==> src/rtl/event_wake_responder.sv <==
// Named-event wake responder: per-slot IDLE/ARMED/WAKE waiters with @-race semantics.
// Define EVT_DROP_CNT_EN to add the saturating dropped-trigger counter (drop_cnt_o).
module event_wake_responder #(
    parameter int unsigned NUM_EVT    = 4,
    parameter int unsigned NUM_WAITER = 3,
    parameter int unsigned CNT_W      = 8,
    localparam int unsigned EW        = (NUM_EVT > 2) ? $clog2(NUM_EVT) : 1
) (
    input  logic                       clk,
    input  logic                       rst_n,
    input  logic [NUM_EVT-1:0]         trig_i,
    input  logic [NUM_WAITER-1:0]      arm_valid_i,
    input  logic [NUM_WAITER*EW-1:0]   arm_evt_i,
    output logic [NUM_WAITER-1:0]      arm_ready_o,
    input  logic [NUM_WAITER-1:0]      cancel_i,
    output logic [NUM_WAITER-1:0]      wake_o,
    output logic [NUM_WAITER-1:0]      armed_o,
    output logic [NUM_WAITER-1:0]      arm_err_o
`ifdef EVT_DROP_CNT_EN
    ,
    output logic [CNT_W-1:0]           drop_cnt_o
`endif
);

    localparam int unsigned NPAD = 1 << EW;

    typedef enum logic [1:0] {StIdle, StArmed, StWake} state_t;

    state_t                state_q [NUM_WAITER];
    state_t                state_d [NUM_WAITER];
    logic   [EW-1:0]       evt_q   [NUM_WAITER];
    logic   [EW-1:0]       evt_d   [NUM_WAITER];
    logic   [NUM_WAITER-1:0] err_q, err_d;
    logic   [NPAD-1:0]     trig_pad;

    // Padding lets the latched index select a trigger bit without a range check.
    assign trig_pad = NPAD'(trig_i);

    always_comb begin
        for (int w = 0; w < NUM_WAITER; w++) begin
            state_d[w] = state_q[w];
            evt_d[w]   = evt_q[w];
            err_d[w]   = 1'b0;
            unique case (state_q[w])
                StIdle: begin
                    if (arm_valid_i[w]) begin
                        if (32'(arm_evt_i[w*EW +: EW]) < NUM_EVT) begin
                            evt_d[w]   = arm_evt_i[w*EW +: EW];
                            state_d[w] = StArmed;
                        end else begin
                            err_d[w] = 1'b1;
                        end
                    end
                end
                StArmed: begin
                    if (cancel_i[w]) begin
                        state_d[w] = StIdle;
                    end else if (trig_pad[evt_q[w]]) begin
                        state_d[w] = StWake;
                    end
                end
                StWake:  state_d[w] = StIdle;
                default: state_d[w] = StIdle;
            endcase
        end
    end

    always_ff @(posedge clk or negedge rst_n) begin
        if (!rst_n) begin
            for (int w = 0; w < NUM_WAITER; w++) begin
                state_q[w] <= StIdle;
                evt_q[w]   <= '0;
            end
            err_q <= '0;
        end else begin
            for (int w = 0; w < NUM_WAITER; w++) begin
                state_q[w] <= state_d[w];
                evt_q[w]   <= evt_d[w];
            end
            err_q <= err_d;
        end
    end

    always_comb begin
        for (int w = 0; w < NUM_WAITER; w++) begin
            arm_ready_o[w] = (state_q[w] == StIdle);
            armed_o[w]     = (state_q[w] == StArmed);
            wake_o[w]      = (state_q[w] == StWake);
        end
    end

    assign arm_err_o = err_q;

`ifdef EVT_DROP_CNT_EN
    localparam logic [CNT_W-1:0] CNT_MAX = '1;

    logic [NPAD-1:0]  covered;
    logic [31:0]      drop_n;
    logic [31:0]      drop_sum;
    logic [CNT_W-1:0] cnt_q, cnt_d;

    // A trigger is consumed only by a slot that is armed and not cancelling this cycle.
    always_comb begin
        covered = '0;
        for (int w = 0; w < NUM_WAITER; w++) begin
            if (state_q[w] == StArmed && !cancel_i[w]) begin
                covered[evt_q[w]] = 1'b1;
            end
        end
        drop_n = '0;
        for (int e = 0; e < NUM_EVT; e++) begin
            if (trig_pad[e] && !covered[e]) begin
                drop_n = drop_n + 32'd1;
            end
        end
        drop_sum = 32'(cnt_q) + drop_n;
        cnt_d    = (drop_sum > 32'(CNT_MAX)) ? CNT_MAX : CNT_W'(drop_sum);
    end

    always_ff @(posedge clk or negedge rst_n) begin
        if (!rst_n) begin
            cnt_q <= '0;
        end else begin
            cnt_q <= cnt_d;
        end
    end

    assign drop_cnt_o = cnt_q;
`else
    // Counter disabled: no drop tracking state.
`endif

endmodule

==> config.mk <==
export PLATFORM = ihp-sg13g2
export DESIGN_NAME = event_wake_responder
export DESIGN_NICKNAME = d
export VERILOG_FILES = /design/src/rtl/event_wake_responder.sv
export SDC_FILE = /design/constraint.sdc
export NUM_CORES = 1
export LEC_CHECK = 0
export BUFFER_PORTS_ARGS = -buffer_cell sg13g2_buf_2
export CORE_AREA = 17 17 80 83
export CTS_CLUSTER_DIAMETER = 150
export DETAILED_ROUTE_END_ITERATION = 10
export DIE_AREA = 0 0 97 100
export PLACE_DENSITY = 0.58
export SLEW_MARGIN = 20
export SYNTH_ARGS = -nofsm -noshare
export SYNTH_HDL_FRONTEND = slang
export SYNTH_SLANG_ARGS = --single-unit
==> constraint.sdc <==
create_clock -name clk -period 1.8 [get_ports clk]
set_input_delay 0.09 -clock clk [delete_from_list [all_inputs] [get_ports clk]]
set_output_delay 0.09 -clock clk [all_outputs]
set_load 0.01 [all_outputs]
* After elaboration in Yosys (flattened, before gate mapping)
Cells that the tools add are included.
** Word-level totals
- Register bits :: 12
- Latch bits :: 0
- Bits in writable memories :: 0
- Memory bits (read-only) :: 0
- Input bits :: 18
- Output and inout port bits :: 12
- Logic and storage cells :: 48
- Memories kept :: 0
** Operators by class
- $add $sub $neg :: 0
- Multiply operators :: 0
- Divide/modulo/power cells :: 0
- $lt $le $gt $ge :: 3
- Equality and inequality tests :: 12
- Shifts and indexed selects :: 0
- Mux-type cells :: 18
- Bitwise operators :: 0
- Reduce and logical (&&, ||, !) cells :: 9
** Operators with widths (count)
- two-way mux 2 bit :: 9
- one-hot mux 2 bit (2 select lines) :: 3
- AND reduction 2 bit :: 6
- less-than comparator 2 x 3 -> 1 bit, second input constant :: 3
- inequality test 3 x 2 -> 1 bit, second input constant :: 3
- binary-select mux 1 bit (select 2 bit) :: 3
- equality test 2 x 1 -> 1 bit, second input constant :: 3
- equality test 2 bit, second input constant :: 3
- logical NOT 2 bit :: 3
- inequality test 2 bit, second input constant :: 3
- two-way mux 1 bit :: 3

* Longest topological paths before layout
Gate-level depths: netlist of run 1.
- Depth after elaboration :: 5
- Mapped depth :: 3
- Mapped depth without buffers :: 3

* Worst setup path after synthesis of run 1
No wires, ideal clock.
- Path kind :: reg-to-reg
- Start point :: register evt_q[0] in the netlist's numbering
- End point :: register state_q[0] in the netlist's numbering
- Setup time :: 127 ps
- Data arrival time :: 486 ps
- Path slack :: 1187 ps
- Cell stages (with the launch flop) :: 3
- Path buffers :: 0
- Clock period less this slack :: 613 ps
- Cells stage by stage :: dfrbpq_1 mux4_1 o21ai_1
** Between the ends
- Longest elaborated chain between the ends :: 4
** Ends and longest elaborated chain
- start, declared :: RTL line 31 : logic [EW-1:0] evt_q [NUM_WAITER];
- start signal, assigned by index :: RTL line 78 : evt_q[w] <= evt_d[w];
- binary-select mux 1 bit (select 2 bit) :: RTL line 58 : end else if (trig_pad[evt_q[w]]) begin
- two-way mux 1 bit (not written as such) :: RTL line 58
- inequality test 3 x 2 -> 1 bit (no line)
- AND reduction 2 bit (no line)
- end signal, assigned by index :: RTL line 71 : state_q[w] <= StIdle;
- end signal, assigned by index :: RTL line 77 : state_q[w] <= state_d[w];
- end, declared :: RTL line 29 : state_t state_q [NUM_WAITER];
No other way between the ends. The select of a mux whose other input is x is not followed.
A chain may end at the register's enable or synchronous reset.

* Worst setup path after layout of run 1
- Start point :: register state_q[4] in the netlist's numbering
- End point :: output port armed_o[0]
** Between the ends
- Longest elaborated chain between the ends :: 1
** Ends and longest elaborated chain
- equality test 2 x 1 -> 1 bit :: RTL line 87 : armed_o[w] = (state_q[w] == StArmed);
- end, declared :: RTL line 17 : output logic [NUM_WAITER-1:0] armed_o,
No other way between the ends.

==> reports/qor.csv, run 1 <==
stage;metric;value;unit
outcome;status;complete, no violations;
worst_setup_path;critical path arrival;0.59;ns
drt;DR DRC count;0;
floorplan;row count;16;
clock_tree;worst skew pair latency;0.16;ns
drt;routed wl Metal3;800;µm
global_routing;GRT Total Usage;0.0312;
timing;max-fanout violation count;0;
floorplan;core area;0.00377;mm²
synthesis;register bit count reported by yosys;12;
timing;final hold vios;0;
worst_setup_path;worst-path fanout max;3;
worst_setup_path;kind of critical path;flop to output pin;
synthesis;YS warnings;1;
timing;Worst Skew;0.00198;ns
clock_tree;H-tree levels;1;
synthesis;Synth top cells by count;dfrbpq_1 (12), buf_1 (6), mux2_1 (6), nor2b_1 (6);
floorplan;die height;100;µm
drt;iteration-0 DRC count of the detailed router;13;
worst_setup_path;CP Data Required Time;1.71;ns
power_and_ir_drop;Pwr Total;0.948;mW
clock_tree;setup bufs post-CTS;0;
cells_and_area;Final Util;0.349;
drt;antenna viol nets, final;0;
worst_setup_path;cell family with most CP delay;flip-flops;
worst_hold_path;worst min path class;primary input to flop;
cells_and_area;share of cells above drive strength 1;0.507;
cells_and_area;NumNets Final;95;
floorplan;I/O pin count;30;
clock_tree;post-cts repair resize count;0;
synthesis;Gate Count Post-Synth;49;
clock_tree;CTS buffer count;3;
drt;drt wl/cell;25.1;µm
power_and_ir_drop;Pleak;161;nW
drt;vias after detailed routing;383;
global_routing;pin count of the biggest net entering global routing;9;
drt;wl on Metal2;1.07;mm
clock_tree;clock buffer depth;2;
floorplan;Tapcells;0;
drt;Post-Route WL;1.88;mm
worst_setup_path;crit end category;output pin;
synthesis;most frequent cell after synthesis;dfrbpq_1;
place;Final HPWL DP;1.63;mm
timing;Tcrit/Tclk final;0.380;
global_routing;global route overflow;0;
timing;slew margin rel.;0.912;
worst_setup_path;CP Cell Sequence;nor2b_2, buf_2;
timing;Sum Neg Setup Slack;0;ns
synthesis;ranking of synthesized cells by area;dfrbpq_1 (55%), mux4_1 (11%), mux2_1 (10%), nor2b_1 (5.1%), buf_1 (4.1%);
global_routing;initial antenna violation count;0;
floorplan;Initial Utilization;0.285;
synthesis;sequential share of the synthesized area;0.547;
place;Placer Congestion;0.487;
worst_setup_path;Crit-path slowest cell;dfrbpq_1;
drt;routed wl Metal4;7;µm
global_routing;vias in the first global route;459;
timing;RSZ-0062 raised after global routing;no;
synthesis;Mapped Area;0.00107;mm²
place;placed cells;72;
drt;drt pass-1 iters;2;
clock_tree;cts-stage hold buffer count;0;
clock_tree;CTS clock-pin slew for the worst setup and hold paths;0.06;ns
timing;final setup vio count;0;
worst_setup_path;Startpoint Class;flop;
global_routing;first-pass GRT wire length;3.06;mm
cells_and_area;Final Non-Filler Cells;75;
drt;number of vias per cell;5.11;
cells_and_area;Area Growth Syn to Fin;22.5;%
synthesis;mean post-synth cell area;21.9;µm²
power_and_ir_drop;worst vdd ir;0.00445;V
synthesis;Synth area leader;dfrbpq_1;
worst_setup_path;Critical Path Max Stage Delay;0.22;ns
synthesis;Distinct cells, synth;11;
cells_and_area;filler instances;242;
timing;Worst Tran Pin Value;0.220;ns
flow_run;maxcap violations;0;
timing;FMAX;1460;MHz
timing;Period minus WS final;0.685;ns
synthesis;area share of the largest cell type after synthesis;0.547;
clock_tree;CTS Root Cell;buf_2;
synthesis;top_reg_cell synth;dfrbpq_1;
timing;Max Transition Viols Final;0;
floorplan;die area;0.00970;mm²
clock_tree;CTS tree;done;
place;Port Buffers;26;
clock_tree;Num Clock Sinks;12;
worst_setup_path;Buf/Inv on CP;1;
floorplan;Die X;97;µm
cells_and_area;antenna cells;0;
power_and_ir_drop;pwr dens;721;mW/mm²
==> stage by stage <==
stage | cell area, µm² | hold slack (ns) | worst slack [ns]
final | 1320 | 0.102 | 1.12
after global routing | 1320 | 0.0972 | 1.05
after CTS | 1320 | 0.101 | 1.10
after detailed placement | 1290 | 0.279 | 1.15
after global placement | 1290 | 0.276 | 1.15
after floorplan | 1090 | 0.187 | 1.19
==> final timing paths <==
check / end / cells after the start / start / slack (ns)
max in group asynchronous: state_q[2] / 2 / rst_n / 1.39
worst min-delay path: state_q[2] / 3 / arm_valid_i[1] / 0.10
min in group asynchronous: evt_q[1] / 1 / rst_n / 0.12
worst max register to register: state_q[4] / 2 / evt_q[4] / 1.13
worst min register to register: evt_q[2] / 1 / evt_q[2] / 0.34
worst max-delay path: armed_o[0] / 2 / state_q[4] / 1.12
==> area by class of cell <==
class | instances | area (µm²) | area share
clock buffer | 3 | 27.2 | 0.0207
multi-input combinational | 30 | 435 | 0.331
sequential | 12 | 588 | 0.447
tie | 3 | 21.8 | 0.0166
timing repair buffer | 27 | 243 | 0.185
==> sequential cells by signal, indices dropped and copies added, names as in the netlist <==
signal   cells
evt_q        6
state_q      6
==> logic make-up (layout without fill, tap and decap cells) <==
logic type / count (synthesis) / in the layout / share of synthesized area
flip-flops: 12 / 12 / 0.547
multiplexers: 9 / 9 / 0.208
buffers and inverters: 6 / 30 / 0.0405
AND/OR/NAND/NOR: 18 / 18 / 0.172
other: 1 / 3 / 0.00676
AO/OA/AOI/OAI: 3 / 3 / 0.0253
==> worst min-delay path, stage by stage <==
cell and delay, ns:
buf_2 0.06, nand2_2 0.05, o21ai_1 0.04
==> cell usage in the layout (no fill, tap or decap), drive strengths merged <==
master | Yosys | final
buf | 6 | 30
dfrbpq | 12 | 12
nor2b | 9 | 9
mux2 | 6 | 6
nor2 | 3 | 3
nand2b | 3 | 3
mux4 | 3 | 3
nand2 | 3 | 3
o21ai | 3 | 3
tielo | 1 | 3
==> where the power goes <==
group | switching (mW) | internal [mW]
clock | 0.0498 | 0.0333
combinational | 0.104 | 0.203
sequential | 0.0539 | 0.504
==> metal layers <==
layer / vias to the layer above / share of wire / track usage
Metal5: - / 0 / 0
Metal1: 222 / - / -
Metal2: 159 / 0.57 / 0.0836
Metal3: 2 / 0.43 / 0.0467
Metal4: 0 / 0.0037 / 0
Note: power is estimated with default switching activity, not from simulation.
==> inputs of run 2 (changes only) <==
--- a/config.mk
+++ b/config.mk
@@ -5,12 +5,13 @@
 export SDC_FILE = /design/constraint.sdc
 export NUM_CORES = 1
 export LEC_CHECK = 0
+export ABC_AREA = 1
 export BUFFER_PORTS_ARGS = -buffer_cell sg13g2_buf_2
-export CORE_AREA = 17 17 80 83
+export CORE_MARGIN = 17
+export CORE_UTILIZATION = 30
 export CTS_CLUSTER_DIAMETER = 150
 export DETAILED_ROUTE_END_ITERATION = 10
-export DIE_AREA = 0 0 97 100
-export PLACE_DENSITY = 0.58
+export PLACE_DENSITY = 0.6
 export SLEW_MARGIN = 20
 export SYNTH_ARGS = -nofsm -noshare
 export SYNTH_HDL_FRONTEND = slang
==> constraint.sdc (replaced) <==
create_clock -name clk -period 0.8 [get_ports clk]
set_input_delay 0.04 -clock clk [delete_from_list [all_inputs] [get_ports clk]]
set_output_delay 0.04 -clock clk [all_outputs]
set_load 0.01 [all_outputs]
==> run 2 against run 1 <==
Sequential share of layout area is 4.5 points lower. Core utilization rose by 3.3 points. Setup slack got worse by 0.98 ns. Hold slack lost 0.057 ns. Non-clock buffer count did not move. Register-to-register slack worse by 0.99 ns. First-iteration DRC count rose by 69%. Flip-flop and latch count is the same. Clock power grew 130%. Sequential power is 120% higher. Synthesized cell count rose by 76%. Combinational power increased by 140%. Largest power group unchanged.
==> reports/qor.csv, run 2 <==
stage;metric;value;unit;change
outcome;status;complete, no violations;;unchanged
synthesis;mean post-synth cell area;14.2;µm²;was 21.9 µm²
clock_tree;worst skew pair latency;0.16;ns;about the same
clock_tree;cts-stage hold buffer count;0;;unchanged
power_and_ir_drop;sw power;0.632;mW;was 0.208 mW
clock_tree;post-cts repair resize count;0;;unchanged
power_and_ir_drop;Clock power frac;0.087;;was 0.088
synthesis;sequential share of the synthesized area;0.481;;was 0.547
timing;final setup vio count;0;;unchanged
global_routing;pin count of the biggest net entering global routing;9;;unchanged
synthesis;register bit count reported by yosys;12;;unchanged
power_and_ir_drop;Pleak;153;nW;was 161 nW
global_routing;Metal4 Use GR;0;;unchanged
clock_tree;CTS buffer count;3;;unchanged
place;Port Buffers;26;;unchanged
power_and_ir_drop;switching share of power;0.292;;was 0.219
synthesis;ranking of synthesized cells by area;dfrbpq_1 (48%), nand2_1 (11%), nand2_2 (5.3%), nor2_1 (4.8%), a21oi_1 (4.5%);;was dfrbpq_1 (55%), mux4_1 (11%), mux2_1 (10%), nor2b_1 (5.1%), buf_1 (4.1%)
timing;Max Transition Viols Final;0;;unchanged
global_routing;Metal3 usage;0.0544;;was 0.0467
global_routing;initial antenna violation count;0;;unchanged
timing;Period minus WS final;0.662;ns;
synthesis;most frequent cell after synthesis;nand2_1;;was dfrbpq_1
global_routing;gr busiest metal;Metal2;;unchanged
drt;drt pass-1 iters;4;;was 2
power_and_ir_drop;Sequential Power Share;0.576;;was 0.588
power_and_ir_drop;Int Power;1.53;mW;was 0.740 mW
worst_setup_path;kind of critical path;flop to output pin;;unchanged
cells_and_area;share of cells above drive strength 1;0.420;;was 0.507
clock_tree;CTS Root Cell;buf_2;;unchanged
synthesis;area share of the largest cell type after synthesis;0.481;;was 0.547
worst_setup_path;worst reg2reg setup slack;0.14;ns;was 1.13 ns
drt;antenna viol nets, final;0;;unchanged
synthesis;Distinct cells, synth;16;;was 11
clock_tree;Num Clock Sinks;12;;unchanged
worst_setup_path;crit end category;output pin;;unchanged
synthesis;Gate Count Post-Synth;86;;was 49
floorplan;core area;0.00383;mm²;was 0.00377 mm²
synthesis;YS warnings;1;;unchanged
cells_and_area;highest-count cells in the layout ignoring fill and taps;buf_2 (29), nand2_1 (18), dfrbpq_1 (12), nor2_1 (8);;was buf_2 (29), dfrbpq_1 (12), nor2b_1 (6), mux2_1 (6)
global_routing;GRT Total Usage;0.0355;;was 0.0312
drt;vias after detailed routing;551;;was 383
timing;max-fanout violation count;0;;unchanged
drt;Post-Route WL;2.20;mm;was 1.88 mm
place;Final HPWL DP;1.88;mm;was 1.63 mm
timing;slew margin rel.;0.943;;was 0.912
cells_and_area;commonest non-fill, non-tap cell in the layout;buf_2;;unchanged
worst_setup_path;CP Data Required Time;0.76;ns;was 1.71 ns
clock_tree;CTS clock-pin slew for the worst setup and hold paths;0.06;ns;about the same
global_routing;global route overflow;0;;unchanged
clock_tree;setup bufs post-CTS;0;;unchanged
floorplan;die height;97.8;µm;was 100 µm
drt;drt wl/cell;19.6;µm;was 25.1 µm
place;Placer Congestion;0.468;;was 0.487
drt;iteration-0 DRC count of the detailed router;22;;was 13
cells_and_area;Area Growth Syn to Fin;19.8;%;was 22.5%
floorplan;die area;0.00956;mm²;was 0.00970 mm²
place;placed cells;109;;was 72
cells_and_area;Final Util;0.382;;was 0.349
clock_tree;clock buffer depth;2;;unchanged
timing;Tcrit/Tclk final;0.827;;
synthesis;Synth top cells by count;nand2_1 (18), dfrbpq_1 (12), nor2_1 (8);;was dfrbpq_1 (12), buf_1 (6), mux2_1 (6), nor2b_1 (6)
floorplan;row count;16;;unchanged
timing;Worst Skew;0.00160;ns;was 0.00198 ns
worst_setup_path;worst-path fanout max;4;;was 3
floorplan;Initial Utilization;0.319;;was 0.285
timing;FMAX;1510;MHz;
global_routing;global-route Metal2 utilization;0.0924;;was 0.0836
timing;Sum Neg Setup Slack;0;ns;unchanged
timing;final hold vios;0;;unchanged
floorplan;Tapcells;0;;unchanged
power_and_ir_drop;Gate power share;0.337;;was 0.324
flow_run;maxcap violations;0;;unchanged
clock_tree;CTS tree;done;;unchanged
timing;RSZ-0062 raised after global routing;no;;unchanged
drt;number of vias per cell;4.92;;was 5.11
drt;DR DRC count;0;;unchanged
cells_and_area;NumNets Final;132;;was 95
timing;Worst Tran Pin Value;0.143;ns;was 0.220 ns
cells_and_area;biggest regs;evt_q (6), state_q (6);;unchanged
synthesis;Mapped Area;0.00122;mm²;was 0.00107 mm²
worst_setup_path;Startpoint Class;flop;;unchanged
clock_tree;H-tree levels;1;;unchanged
floorplan;Die X;97.8;µm;was 97 µm
synthesis;top_reg_cell synth;dfrbpq_1;;unchanged
power_and_ir_drop;worst vdd ir;0.0148;V;was 0.00445 V
worst_setup_path;critical path arrival;0.62;ns;was 0.59 ns
cells_and_area;antenna cells;0;;unchanged
cells_and_area;Final Non-Filler Cells;112;;was 75
synthesis;Synth area leader;dfrbpq_1;;unchanged
power_and_ir_drop;pwr dens;1480;mW/mm²;was 721 mW/mm²
floorplan;I/O pin count;30;;unchanged
global_routing;vias in the first global route;609;;was 459
worst_hold_path;worst min path class;primary input to flop;;unchanged
global_routing;first-pass GRT wire length;3.54;mm;was 3.06 mm
-- run 2: cell type report --
| type | count | area (µm²) |
|---|---|---|
| clock buffers | 3 | 27.2 |
| inverters | 9 | 56.2 |
| repair buffers | 27 | 243 |
| fillers | 260 | 2370 |
| multi-input cells | 58 | 526 |
| tie cells | 3 | 21.8 |
| flip-flops and latches | 12 | 588 |
-- run 2: layer usage --
layer	part of all wire	vias to the layer above	routed length, µm
Metal1	-	319	-
Metal2	0.55	230	1210
Metal3	0.42	2	934
Metal4	0.022	0	49
Metal5	0	-	0
-- run 2: per-stage QoR --
stage / hold slack (ns) / setup WS, ns / total power [mW] / instance area (µm²)
final: 0.0454 / 0.138 / 2.17 / 1460
after global routing: 0.0303 / 0.0664 / 2.32 / 1460
after CTS: 0.0398 / 0.123 / 2.19 / 1460
after detailed placement: 0.218 / 0.162 / 2.01 / 1440
after global placement: 0.216 / 0.190 / 1.98 / 1440
after floorplan: 0.137 / 0.171 / 1.77 / 1240
-- run 2: power groups by stage --
stage	Sequential (mW)	Clock, mW	Combinational [mW]
finish	1.25	0.188	0.730
global placement	1.25	0	0.728
global route	1.27	0.217	0.836
floorplan	1.24	0	0.526
CTS	1.25	0.193	0.751
detailed placement	1.26	0	0.749
-- run 2: worst paths after layout --
check	to	startpoint	cells past startpoint
worst max-delay path	armed_o[0]	state_q[4]	2
worst min-delay path	evt_q[5]	arm_evt_i[1]	3
worst max register to register	state_q[4]	state_q[4]	5
worst min register to register	evt_q[1]	evt_q[1]	2
max in group asynchronous	evt_q[4]	rst_n	2
min in group asynchronous	evt_q[1]	rst_n	1
-- run 2: worst max-delay path, stage by stage (launching register included) --
cell and delay, ns:
dfrbpq_1 0.23, nor2b_2 0.14, buf_2 0.10
-- run 2: cell families after synthesis --
| family | synth area share |
|---|---|
| other cells | 0.00594 |
| flops | 0.481 |
| simple gates | 0.386 |
| compound gates | 0.0446 |
| buf+inv | 0.0817 |
